## config.mk

```make
export PLATFORM = asap7
export DESIGN_NAME = log_motion
export DESIGN_NICKNAME = d
export VERILOG_FILES = /design/src/rtl/log_motion.sv
export SDC_FILE = /design/constraint.sdc
export NUM_CORES = 1
export LEC_CHECK = 0
export BUFFER_PORTS_ARGS = -buffer_cell BUFx2_ASAP7_75t_R
export CAP_MARGIN = 30
export CORE_UTILIZATION = 56
export CORNER = WC
export DETAILED_ROUTE_END_ITERATION = 10
export PLACE_DENSITY = 0.82
export SYNTH_ARGS = -nofsm -noshare
export SYNTH_HDL_FRONTEND = slang
export SYNTH_SLANG_ARGS = --single-unit
```

## constraint.sdc

```tcl
# times in ps, capacitances in fF
create_clock -name clk -period 1350 [get_ports clk]
set_input_delay 202.5 -clock clk [delete_from_list [all_inputs] [get_ports clk]]
set_output_delay 202.5 -clock clk [all_outputs]
set_load 1 [all_outputs]
```

## src/rtl/log_motion.sv

```systemverilog
// log_motion: scrolling log positions for six lanes of a frogger-style playfield.
// Each lane owns a frame divider. Every log on a lane moves 1 px when that lane's
// divider expires. Positions wrap around a virtual track of TRACK_SPAN pixels.
module log_motion #(
   parameter int TRACK_SPAN      = 640,
   parameter int LANE0_LEN       = 64,
   parameter int LANE1_LEN       = 96,
   parameter int LANE2_LEN       = 64,
   parameter int LANE3_LEN       = 96,
   parameter int LANE4_LEN       = 64,
   parameter int LANE5_LEN       = 96,
   parameter int LANE0_DIR       = 0,
   parameter int LANE1_DIR       = 1,
   parameter int LANE2_DIR       = 0,
   parameter int LANE3_DIR       = 1,
   parameter int LANE4_DIR       = 0,
   parameter int LANE5_DIR       = 1,
   parameter int LANE0_PERIOD    = 4,
   parameter int LANE1_PERIOD    = 3,
   parameter int LANE2_PERIOD    = 2,
   parameter int LANE3_PERIOD    = 4,
   parameter int LANE4_PERIOD    = 3,
   parameter int LANE5_PERIOD    = 2,
   parameter int LANE0_LOG0_INIT = 96,
   parameter int LANE0_LOG1_INIT = 256,
   parameter int LANE0_LOG2_INIT = 416,
   parameter int LANE1_LOG0_INIT = 96,
   parameter int LANE1_LOG1_INIT = 320,
   parameter int LANE2_LOG0_INIT = 96,
   parameter int LANE2_LOG1_INIT = 320,
   parameter int LANE3_LOG0_INIT = 96,
   parameter int LANE3_LOG1_INIT = 320,
   parameter int LANE4_LOG0_INIT = 96,
   parameter int LANE4_LOG1_INIT = 320,
   parameter int LANE5_LOG0_INIT = 96,
   parameter int LANE5_LOG1_INIT = 320
) (
   input  logic       clk,
   input  logic       reset,
   input  logic       frame_tick,
   input  logic       pause,
   input  logic       restart,
   input  logic [1:0] speed_level,
   output logic [9:0] lane0_log0_x,
   output logic [9:0] lane0_log1_x,
   output logic [9:0] lane0_log2_x,
   output logic [9:0] lane1_log0_x,
   output logic [9:0] lane1_log1_x,
   output logic [9:0] lane2_log0_x,
   output logic [9:0] lane2_log1_x,
   output logic [9:0] lane3_log0_x,
   output logic [9:0] lane3_log1_x,
   output logic [9:0] lane4_log0_x,
   output logic [9:0] lane4_log1_x,
   output logic [9:0] lane5_log0_x,
   output logic [9:0] lane5_log1_x,
   output logic [9:0] lane0_loglength,
   output logic [9:0] lane1_loglength,
   output logic [9:0] lane2_loglength,
   output logic [9:0] lane3_loglength,
   output logic [9:0] lane4_loglength,
   output logic [9:0] lane5_loglength,
   output logic [5:0] lane_step,
   output logic [5:0] lane_dir
);

   localparam int NLANE = 6;
   localparam int NLOG  = 13;

   // Log i belongs to lane LOG_LANE[i]; lane 0 carries three logs, the rest two.
   localparam int LOG_LANE [NLOG] = '{0, 0, 0, 1, 1, 2, 2, 3, 3, 4, 4, 5, 5};
   localparam int LOG_INIT [NLOG] = '{LANE0_LOG0_INIT, LANE0_LOG1_INIT, LANE0_LOG2_INIT,
                                      LANE1_LOG0_INIT, LANE1_LOG1_INIT,
                                      LANE2_LOG0_INIT, LANE2_LOG1_INIT,
                                      LANE3_LOG0_INIT, LANE3_LOG1_INIT,
                                      LANE4_LOG0_INIT, LANE4_LOG1_INIT,
                                      LANE5_LOG0_INIT, LANE5_LOG1_INIT};
   localparam int PERIOD [NLANE] = '{LANE0_PERIOD, LANE1_PERIOD, LANE2_PERIOD,
                                     LANE3_PERIOD, LANE4_PERIOD, LANE5_PERIOD};
   localparam int DIR    [NLANE] = '{LANE0_DIR, LANE1_DIR, LANE2_DIR,
                                     LANE3_DIR, LANE4_DIR, LANE5_DIR};

   localparam logic [9:0] SPAN_M1 = 10'(TRACK_SPAN - 1);

   logic [9:0] x_q   [NLOG];
   logic [9:0] x_d   [NLOG];
   logic [3:0] div_q [NLANE];
   logic [3:0] div_d [NLANE];
   logic [5:0] step_q;
   logic [5:0] step_d;
   logic       advance;

   // One pixel in the lane's direction, wrapping by compare rather than modulo.
   function automatic logic [9:0] step_pos(input logic [9:0] x, input logic right);
      logic [9:0] r;
      if (right) r = (x == SPAN_M1) ? 10'd0 : x + 10'd1;
      else       r = (x == 10'd0)   ? SPAN_M1 : x - 10'd1;
      return r;
   endfunction

   // Speed-up shortens the period but never below one tick per pixel.
   function automatic logic [3:0] per_eff(input int period, input logic [1:0] spd);
      logic [3:0] sh;
      sh = 4'(period) >> spd;
      return (sh == 4'd0) ? 4'd1 : sh;
   endfunction

   // Next-state: restart reloads, a qualifying tick counts down or steps, otherwise hold.
   always_comb begin
      advance = frame_tick & ~pause & ~restart;
      step_d  = '0;
      for (int k = 0; k < NLANE; k++) begin
         div_d[k] = div_q[k];
         if (restart) begin
            div_d[k] = 4'(PERIOD[k] - 1);
         end else if (advance) begin
            if (div_q[k] == 4'd0) begin
               step_d[k] = 1'b1;
               div_d[k]  = per_eff(PERIOD[k], speed_level) - 4'd1;
            end else begin
               div_d[k]  = div_q[k] - 4'd1;
            end
         end
      end
      for (int i = 0; i < NLOG; i++) begin
         x_d[i] = x_q[i];
         if (restart)
            x_d[i] = 10'(LOG_INIT[i]);
         else if (step_d[LOG_LANE[i]])
            x_d[i] = step_pos(x_q[i], DIR[LOG_LANE[i]] != 0);
      end
   end

   // State registers; reset forces the start-of-game layout immediately.
   always_ff @(posedge clk or posedge reset) begin
      if (reset) begin
         for (int i = 0; i < NLOG; i++)  x_q[i]   <= 10'(LOG_INIT[i]);
         for (int k = 0; k < NLANE; k++) div_q[k] <= 4'(PERIOD[k] - 1);
         step_q <= '0;
      end else begin
         for (int i = 0; i < NLOG; i++)  x_q[i]   <= x_d[i];
         for (int k = 0; k < NLANE; k++) div_q[k] <= div_d[k];
         step_q <= step_d;
      end
   end

   assign lane0_log0_x = x_q[0];
   assign lane0_log1_x = x_q[1];
   assign lane0_log2_x = x_q[2];
   assign lane1_log0_x = x_q[3];
   assign lane1_log1_x = x_q[4];
   assign lane2_log0_x = x_q[5];
   assign lane2_log1_x = x_q[6];
   assign lane3_log0_x = x_q[7];
   assign lane3_log1_x = x_q[8];
   assign lane4_log0_x = x_q[9];
   assign lane4_log1_x = x_q[10];
   assign lane5_log0_x = x_q[11];
   assign lane5_log1_x = x_q[12];

   assign lane_step = step_q;

   assign lane0_loglength = 10'(LANE0_LEN);
   assign lane1_loglength = 10'(LANE1_LEN);
   assign lane2_loglength = 10'(LANE2_LEN);
   assign lane3_loglength = 10'(LANE3_LEN);
   assign lane4_loglength = 10'(LANE4_LEN);
   assign lane5_loglength = 10'(LANE5_LEN);

   assign lane_dir = {LANE5_DIR != 0, LANE4_DIR != 0, LANE3_DIR != 0,
                      LANE2_DIR != 0, LANE1_DIR != 0, LANE0_DIR != 0};

endmodule

```

; ---- Yosys cells after proc, flatten, opt, wreduce, memory -nomap -nowiden
; Index checks and enable logic that the tools add are counted.
[classes]
bitwise = 4
add_sub_neg = 22
n_reduce_logical = 23
n_shift = 3
eq_ne = 6
n_mux = 78
[op_table]
columns = cell, count
row1 = 2-to-1 mux 10 bit, 39
row2 = 2-to-1 mux 4 bit, 21
row3 = logical NOT 10 bit, 7
row4 = "subtractor 10 x 1 -> 10 bit, second input constant", 7
row5 = "adder 10 x 1 -> 10 bit, second input constant", 6
row6 = "equality test 10 bit, second input constant", 6
row7 = logical NOT 4 bit, 9
row8 = "subtractor 4 x 1 -> 4 bit, second input constant", 9
row9 = 2-to-1 mux 1 bit, 18
row10 = nonzero test 2 bit, 7
row11 = "right shift 2 x 2 -> 4 bit, first input constant", 2
row12 = "right shift 3 x 2 -> 4 bit, first input constant", 1
row13 = bitwise AND 1 bit, 2
row14 = NOT 1 bit, 2
[word_totals]
regBits = 160
out_inout_bits = 202
inputBits = 7

; ---- Longest topological paths before layout
; Gate-level depths: netlist of run 1.
[depth]
word_depth = 7
mapped_depth = 8

; ---- Worst setup path before layout of run 1
; OpenSTA, ideal clock, no wires.
[synth_path]
kind = input to register
start = input port pause
end = register x_q (netlist bit lane2_log1_x[6])
path_stages = 7
n_path_buf = 2
required_ps = 1311.6
setup_time_ps = 38.4
arrival_ps = 486.1
path_slack_ps = 825.5
cell_sequence = INVx1 BUFx2 AND3x1 BUFx3 AND4x1 XNOR2x2 NAND2x1
[synth_between]
elab_chain_cells = 6
[synth_rtl]
columns = element, line
row1 = "start, declared", 41  ; input logic pause,
row2 = NOT 1 bit, 110  ; advance = frame_tick & ~pause & ~restart;
row3 = bitwise AND 1 bit (2 in a row), 110
row4 = 2-to-1 mux 1 bit, 116  ; end else if (advance) begin
row5 = 2-to-1 mux 1 bit, 114  ; if (restart) begin
row6 = nonzero test 2 bit (no source line), -
row7 = "end, declared", 85  ; logic [9:0] x_q [NLOG];
; Every way passes these cells.
; A chain may end at the register's enable or synchronous reset.

; ---- Worst setup path in the final report of run 1
[layout_path]
start = input port restart
end = register x_q (netlist bit lane0_log0_x[8])
[layout_between]
elab_chain_cells = 5
word_cells_on_any_way = 6
cone_classes = mux: 3 / bitwise: 2 / reduce/logical: 1
[layout_rtl]
columns = element, line
row1 = "start, declared", 42  ; input logic restart,
row2 = NOT 1 bit, 110
row3 = bitwise AND 1 bit, 110
row4 = 2-to-1 mux 1 bit, 116
row5 = 2-to-1 mux 1 bit, 114
row6 = nonzero test 2 bit (no source line), -
; Parallel ways exist; a longest one is shown, timed or not.

==> results.json, run 1 <==
{
  "stdcell_area_um2": 152,
  "clock-sinks": 160,
  "syn_area_per_cell_um2": 0.137,
  "hold_violations": 0,
  "ys.flop_type": "DFFASRHQNx1",
  "syn2layout_area_growth_pct": 15.5,
  "die_h_um": 17.3,
  "core_um2": 231,
  "setup_tns_ps": 0,
  "worstReg2RegStart": "div_q[16]",
  "grt_setup_unrepaired": "no",
  "drive_gt1_frac": 0.270,
  "finalCritPeriodShare": 0.466,
  "cts_resized": 0,
  "routed_wl_mm": 2.44,
  "synth_top_area_share": 0.462,
  "place_ws_ps": 599,
  "async_reset_ff_frac": 1.00,
  "cp-start-kind": "input pin",
  "portBuffers": 142,
  "vias": 9146,
  "cts_buffer_depth": 2,
  "timing.final.crit_period_ps": 629,
  "synthTopCellsByCount": "INVx1, DFFASRHQNx1, BUFx2",
  "endpoint_kind": "flop",
  "dp.final_hpwl_mm": 1.78,
  "start_util": 0.569,
  "synthMostInstantiatedCell": "INVx1",
  "grt_max_degree": 71,
  "timing.rr.end": "lane1_log0_x[1]",
  "worst-r2r-setup-slack_ps": 834,
  "path_clk_slew_ps": 24,
  "gp_congestion": 0.552,
  "cts_setup_buffers": 0,
  "nets": 1249,
  "power_mw": 0.180,
  "crit_path_end": "lane0_log0_x[8]",
  "clock.fmax_ghz": 1.59,
  "synth-seq-cells": 160,
  "worstHoldStart": "lane0_log2_x[8]",
  "drv_cap": 0,
  "critPathKind": "input pin to flop",
  "drtIter0Drc": 230,
  "vdd_ir_drop_max_v": 0.000620,
  "ys_seq_area_frac": 0.462,
  "post-route-drc-count": 0,
  "clock_latency_ps": 125,
  "yosys_warnings": 1,
  "crit_chain": "BUFx3 -> INVx4 -> AND3x4 -> NAND2x2 -> INVx4 -> AND4x2 -> AND3x1 -> OA21x2",
  "hold_class": "flop to flop",
  "r2r_cells": 6,
  "grt_pass1_wl_mm": 3.98,
  "startpoint": "restart",
  "clock_skew_ps": 8.21,
  "cts_hold_buffers": 0,
  "die_w_um": 17.3,
  "worst_slew_pin_slew_ps": 247,
  "required_ps": 1434,
  "drt-pass1-iter-count": 4,
  "critPathSlowestCell": "INVx4",
  "synth_area_leader_cell": "DFFASRHQNx1",
  "die_area_um2": 300,
  "slew_viol_final": 0,
  "p_leak_nw": 1750,
  "yosys-top-cells-area": "DFFASRHQNx1, BUFx2, INVx1",
  "rows": 56,
  "crit_path_max_incr_delay_ps": 109,
  "syn-cell-area_um2": 131,
  "diodes": 0,
  "grt_pass1_vias": 8529,
  "setup_viol": 0,
  "slew_headroom": 0.227,
  "cp_max_fo": 53,
  "ant_nets": 0,
  "fin_ws_ps": 721,
  "synth_cell_type_count": 42,
  "cts_tree": "built",
  "p_per_area_nw_per_um2": 1190,
  "dp_cells": 1335,
  "wl_per_cell_um": 1.79,
  "placed_area_um2": 147,
  "track_usage": 0.0984,
  "cts-htree-levels": 4,
  "outcome": "complete, no violations",
  "fin_cells": 1365,
  "cpMostUsedCell": "INVx4",
  "grt.overflow.total": 0,
  "cts_buffers": 17,
  "ios": 209,
  "syn_inst": 960,
  "cts-root-buf": "BUFx4",
  "crit_arrival_ps": 714,
  "routed_via_density": 6.70
}
[routing by layer]
layer,track usage,routed length [um],vias to the layer above
M3,0.199,1220,635
M2,0.225,855,4980
M4,0.0340,274,135
M5,0.0272,92,0
M7,0,0,-
M6,0,0,0
M1,-,-,3396
[logic make-up after synthesis]
family | Yosys count | synth area share
xor gates and xnor gates | 49 | 0.0605
buffers and inverters | 274 | 0.119
and+or+nand+nor | 315 | 0.226
other | 2 | 0.000666
DFF | 160 | 0.462
AOI/OAI and AO/OA | 160 | 0.133
[registers in the layout, indices dropped and copies added, names as in the netlist]
signal	flops
lane4_log0_x	10
div_q	24
lane3_log1_x	10
lane_step	6
lane5_log0_x	10
lane0_log0_x	10
lane2_log0_x	10
lane1_log1_x	10
lane0_log2_x	10
lane0_log1_x	10
lane5_log1_x	10
lane3_log0_x	10
lane4_log1_x	10
lane2_log1_x	10
lane1_log0_x	10
[placed cells by master (no fill, tap or decap), drive strengths merged, types with 7 or more instances in the layout]
cell type | netlist | final
OR2 | 15 | 15
OA211 | 7 | 7
OR4 | 15 | 15
AND5 | 8 | 8
AND2 | 49 | 49
AND4 | 30 | 30
OR3 | 28 | 28
BUF | 107 | 167
AO21 | 58 | 58
AOI211 | 12 | 12
AOI21 | 18 | 18
XNOR2 | 49 | 49
TIEHI | 1 | 172
TIELO | 1 | 54
INV | 167 | 176
NOR2 | 33 | 33
AND3 | 71 | 71
AO32 | 9 | 9
OR5 | 9 | 9
NAND2 | 51 | 51
DFFASRHQN | 160 | 160
OAI21 | 20 | 20
OA21 | 29 | 29
[critical path: cells and delay by family]
family	cells	cell delay (ps)
compound gates	1	31
simple gates	4	238
buf+inv	3	226
[area by class of cell]
cell class | count | area, um2
flip-flops and latches | 160 | 60.7
clock buffers | 21 | 3.99
repair buffers | 146 | 10.7
fillers | 1263 | 79.3
multi-input cells | 524 | 55.0
tie cells | 226 | 9.89
well taps | 112 | 3.27
clock inverters | 9 | 0.714
inverters | 167 | 7.49
[worst min path at each step]
stage / slack, ps / cells past startpoint / to
after detailed placement: 95 / 1 / lane0_log2_x[8]
after global placement: 94 / 1 / lane0_log2_x[8]
final: 95 / 1 / lane0_log2_x[8]
after floorplan: 90 / 1 / lane0_log2_x[8]
after CTS: 95 / 1 / lane0_log2_x[8]
after global routing: 97 / 1 / lane0_log2_x[8]
[stage by stage]
step / utilization / hold slack, ps
6_report: 0.657 / 94.8
5_1_grt: 0.657 / 97.2
4_1_cts: 0.657 / 94.6
3_5_place_dp: 0.637 / 94.5
3_3_place_gp: 0.637 / 94.4
2_1_floorplan: - / 89.6
[report_power, final]
part	switching, mW	leakage (nW)	internal (mW)	total (mW)
clock network	0.0410	92.3	0.0500	0.0910
registers	0.00155	331	0.0693	0.0711
logic	0.0123	1320	0.00465	0.0183
total	0.0548	1750	0.124	0.180
(Power assumes the default switching activity.)
==> run 2, diff against run 1 <==
clock period = 591 ps   (was 1350 ps; I/O delays follow)
==> results.json, run 2 (synthesized netlist as in run 1, its figures left out) <==
{
  "cp_max_fo": 15,
  "endpoint_kind": "flop",
  "top_usage_layer": "M2",
  "path_clk_slew_ps": 23,
  "critPathSlowestCell": "OR5x1",
  "clock_latency_ps": 124,
  "routed_via_density": 6.69,
  "dp.final_hpwl_mm": 1.84,
  "largest_register": "div_q",
  "crit_arrival_ps": 570,
  "grtUsagem3": 0.203,
  "setup_tns_ps": 0,
  "syn2layout_area_growth_pct": 16.6,
  "critPathKind": "flop to flop",
  "grt_pass1_wl_mm": 4.02,
  "gp_congestion": 0.554,
  "ant_nets": 0,
  "worst_slew_pin_slew_ps": 235,
  "clock_skew_ps": 7.64,
  "die_w_um": 17.3,
  "hold_class": "input pin to flop",
  "drive_gt1_frac": 0.276,
  "routed_wl_mm": 2.48,
  "cts_buffer_depth": 2,
  "final_cell_mix": "TIEHIx1, INVx1, DFFASRHQNx1",
  "drv_cap": 0,
  "die_h_um": 17.3,
  "timing.final.crit_period_ps": 487,
  "required_ps": 674,
  "slew_headroom": 0.267,
  "rows": 56,
  "clock-sinks": 160,
  "wl_per_cell_um": 1.80,
  "finalCritPeriodShare": 0.824,
  "post-route-drc-count": 0,
  "outcome": "complete, no violations",
  "drt-pass1-iter-count": 3,
  "nets": 1258,
  "m2_usage": 0.225,
  "vdd_ir_drop_max_v": 0.00148,
  "setup_viol": 0,
  "drtIter0Drc": 210,
  "crit_path_max_incr_delay_ps": 142,
  "final_common_cell": "TIEHIx1",
  "slew_viol_final": 0,
  "cts-root-buf": "BUFx4",
  "cts_resized": 0,
  "grt.overflow.total": 0,
  "cpMostUsedCell": "OR5x1",
  "vias": 9203,
  "cp_top_family": "simple AND/OR/NAND/NOR gates",
  "portBuffers": 142,
  "hold_violations": 0,
  "grt_max_degree": 59,
  "grt_pass1_vias": 8625,
  "p_leak_nw": 1770,
  "ios": 209,
  "grt_use_m4": 0.0346,
  "clock.fmax_ghz": 2.05,
  "worstPathBufferInverterCount": 0,
  "track_usage": 0.100,
  "diodes": 0,
  "grt_setup_unrepaired": "no",
  "start_util": 0.569,
  "fin_hold_ws_ps": 14.4,
  "core_um2": 231,
  "cp-start-kind": "flop",
  "crit_chain": "NAND2x2 -> OR5x1 -> OR5x1 -> XNOR2x1 -> NAND2x1",
  "p_per_area_nw_per_um2": 2800,
  "largest_reg_flops": 24,
  "cts-htree-levels": 4,
  "cts_tree": "built",
  "cts_buffers": 17,
  "die_area_um2": 300
}
## run 2: cell count changes in the layout (fill, tap and decap cells not counted), sizes merged
cell  delta
BUF     +14
INV      -3
## run 2: power by group
group	switching [mW]	internal [mW]
Combinational	0.0285	0.0112
Clock	0.0935	0.132
Sequential	0.00352	0.158
## run 2: timing repair
action | 4_1_cts | 5_1_grt
hold buffers | 1 | 0
setup buffers | 0 | 0
hold endpoints to repair | 34 | 0
## run 2: worst paths after layout
path	start	to	slack (ps)	depth (start not counted)
max in group asynchronous	reset	lane1_log0_x[5]	379	4
hold / removal	speed_level[1]	div_q[8]	14	3
min in group asynchronous	reset	lane3_log0_x[7]	14	3
setup reg to reg	div_q[16]	lane1_log1_x[6]	104	5
setup / recovery	div_q[16]	lane1_log1_x[6]	104	5
hold reg to reg	lane0_log2_x[8]	lane0_log2_x[8]	98	1
## run 2: final cells by class
class | count | area [um2]
fill | 1258 | 77.9
sequential | 160 | 60.7
multi-input combinational | 524 | 55.0
timing repair buffer | 155 | 11.5
tie | 226 | 9.89
inverter | 167 | 7.55
clock buffer | 26 | 4.75
tap | 112 | 3.27
clock inverter | 6 | 0.510
## run 2: per-stage QoR
step           setup WS (ps)  cells  utilization  instance area (um2)  total power, mW
5_1_grt                 90.2   1376        0.663                  153            0.442
6_report                 104   1376        0.663                  153            0.428
3_3_place_gp            89.6   1343        0.640                  148            0.206
3_5_place_dp            87.7   1343        0.640                  148            0.206
2_1_floorplan            145   1184            -                  141            0.205
4_1_cts                  106   1376        0.663                  153            0.430
## run 2: routing by layer
metal  up-vias  share of wire  wire, um
M3         640           0.50      1230
M1        3416              -         -
M4         132           0.11       281
M6           0              0         0
M5           0          0.041       102
M2        5015           0.35       866
M7           -              0         0
## run 2: worst reg2reg max path, stage delays in order, from the launching register on
cell,delay [ps]
DFFASRHQNx1,123
NAND2x2,27
OR5x1,142
OR5x1,99
XNOR2x1,38
NAND2x1,18
==> run 3, diff against run 2 <==
ABC_AREA = 1   (was not set)
CORE_UTILIZATION = 57   (was 56)
clock period = 483 ps   (was 591 ps; I/O delays follow)
==> results.json, run 3 <==
{
  "synth_area_leader_cell": "DFFASRHQNx1",
  "cp_max_fo": 8,
  "power_frac_comb": 0.167,
  "largest_register": "div_q",
  "hold_class": "input pin to async pin",
  "cts_setup_buffers": 0,
  "cts_tree": "built",
  "drt-pass1-iter-count": 4,
  "vias": 10100,
  "drt-m2-wl_um": 971,
  "largest_reg_flops": 24,
  "grt_max_degree": 63,
  "critPathKind": "flop to flop",
  "p_per_area_nw_per_um2": 3520,
  "routed_wl_mm": 2.78,
  "grt.overflow.total": 0,
  "async_reset_ff_frac": 1.00,
  "routed_via_density": 6.52,
  "clock.fmax_ghz": 2.17,
  "syn-cell-area_um2": 146,
  "ant_nets": 0,
  "setup_tns_ps": 0,
  "path_clk_slew_ps": 24,
  "p_sw_mw": 0.196,
  "final_cell_mix": "INVx1, TIEHIx1, DFFASRHQNx1",
  "clock_latency_ps": 127,
  "p_leak_nw": 1870,
  "required_ps": 581,
  "synthTopCellsByCount": "INVx1, DFFASRHQNx1, NAND2x1",
  "timing.final.crit_period_ps": 460,
  "wl_per_cell_um": 1.80,
  "fin_hold_ws_ps": 9.07,
  "drv_cap": 0,
  "syn_inst": 1110,
  "drive_gt1_frac": 0.228,
  "dr_wl_m4_um": 295,
  "gp_congestion": 0.549,
  "ys.flop_type": "DFFASRHQNx1",
  "synthMostInstantiatedCell": "INVx1",
  "yosys-top-cells-area": "DFFASRHQNx1, NAND2x1, OAI21x1",
  "syn2layout_area_growth_pct": 16.5,
  "internal_power_mw": 0.401,
  "finalCritPeriodShare": 0.952,
  "routed-wl-m3_mm": 1.41,
  "crit_arrival_ps": 558,
  "dp.final_hpwl_mm": 2.06,
  "start_util": 0.574,
  "sequentialPowerShare": 0.358,
  "grt_setup_unrepaired": "no",
  "synth_top_area_share": 0.415,
  "slew_viol_final": 0,
  "die_h_um": 18.0,
  "hold_violations": 0,
  "cp-start-kind": "flop",
  "die_area_um2": 325,
  "synth-seq-cells": 160,
  "synth_cell_type_count": 36,
  "drtIter0Drc": 217,
  "endpoint_kind": "flop",
  "core_um2": 255,
  "cts-root-buf": "BUFx4",
  "outcome": "complete, no violations",
  "syn_area_per_cell_um2": 0.132,
  "ios": 209,
  "cts_buffer_depth": 2,
  "rows": 59,
  "vdd_ir_drop_max_v": 0.00191,
  "power_mw": 0.599,
  "clock_skew_ps": 9.17,
  "grt_pass1_wl_mm": 4.53,
  "clock-sinks": 160,
  "p_clk_frac": 0.474,
  "diodes": 0,
  "setup_viol": 0,
  "portBuffers": 142,
  "cts_buffers": 17,
  "yosys_warnings": 1,
  "cts-htree-levels": 4,
  "slew_headroom": 0.508,
  "die_w_um": 18.0,
  "sw_frac_of_total": 0.327,
  "nets": 1425,
  "final_common_cell": "INVx1",
  "post-route-drc-count": 0,
  "worst_slew_pin_slew_ps": 158,
  "track_usage": 0.105,
  "ys_seq_area_frac": 0.415,
  "grt_pass1_vias": 9662
}
==> run 3: changes by cell type in the layout (fill, tap and decap cells not counted), moves of 16 or more <==
cell | before | now
AND2x2 | 48 | 32
AND3x1 | 69 | 47
AND4x1 | 26 | 4
AOI21x1 | 18 | 40
INVx1 | 161 | 178
NAND2x1 | 47 | 129
NOR2x1 | 33 | 94
OAI21x1 | 20 | 79
XNOR2x2 | 43 | 2
XOR2x2 | 0 | 39
==> run 3: area by class of cell <==
cell class	count	area, um2
fill	1396	84.2
timing repair buffer	169	12.7
clock inverter	8	1.39
tie	226	9.89
multi-input combinational	658	69.3
sequential	160	60.7
clock buffer	24	4.65
inverter	186	8.40
tap	118	3.44
==> run 3: per-stage QoR <==
| step | worst slack [ps] | instances | utilization | cell area [um2] |
|---|---|---|---|---|
| 6_report | 23.2 | 1549 | 0.669 | 170 |
| 5_1_grt | 4.71 | 1549 | 0.669 | 170 |
| 4_1_cts | 22.9 | 1549 | 0.669 | 170 |
| 3_5_place_dp | 11.7 | 1514 | 0.645 | 164 |
| 3_3_place_gp | 16.4 | 1514 | 0.645 | 164 |
| 2_1_floorplan | 53.5 | 1334 | - | 156 |
==> run 3: per-layer routing <==
layer	up-vias	part of all wire	global-route usage
M1	3837	-	-
M2	5475	0.35	0.235
M3	651	0.51	0.219
M4	132	0.11	0.0308
M5	0	0.038	0.0285
M6	0	0	0
M7	-	0	0
==> run 3: power groups by stage <==
stage | Sequential [mW] | Combinational [mW] | Clock (mW)
final | 0.215 | 0.100 | 0.284
after global placement | 0.219 | 0.0981 | 0
after floorplan | 0.218 | 0.0881 | 0
after detailed placement | 0.219 | 0.0995 | 0
after CTS | 0.215 | 0.100 | 0.286
after global routing | 0.215 | 0.107 | 0.296
==> run 3: kinds of logic after synthesis <==
| logic type | share of synthesized area |
|---|---|
| xor gates and xnor gates | 0.0450 |
| and+or+nand+nor | 0.245 |
| other | 0.000598 |
| buffers and inverters | 0.111 |
| AOI/OAI and AO/OA | 0.183 |
| DFF | 0.415 |
==> run 3: repair_timing <==
action | in CTS | in global routing
setup endpoints to repair | 0 | 1
hold buffers | 3 | 0
hold endpoints to repair | 50 | 0
gates resized for setup | 0 | 1
==> run 3: path summary, 6_finish.rpt <==
check | end | slack, ps | start | cells past startpoint
min in group clk | lane5_log1_x[5] | 18 | restart | 5
setup reg to reg | lane2_log1_x[6] | 23 | div_q[12] | 8
setup / recovery | lane2_log1_x[6] | 23 | div_q[12] | 8
max in group asynchronous | div_q[9] | 285 | reset | 4
hold reg to reg | lane0_log1_x[7] | 83 | lane0_log1_x[7] | 1
hold / removal | lane1_log0_x[4] | 9 | reset | 3
==> run 3: critical path: stages, from the launching register on <==
cell,delay [ps]
DFFASRHQNx1,119
NAND2x1,59
NOR2x2,34
NAND2x2,38
INVx3,23
NAND2x2,39
NAND2x1,56
NAND2x1,29
AO21x2,32
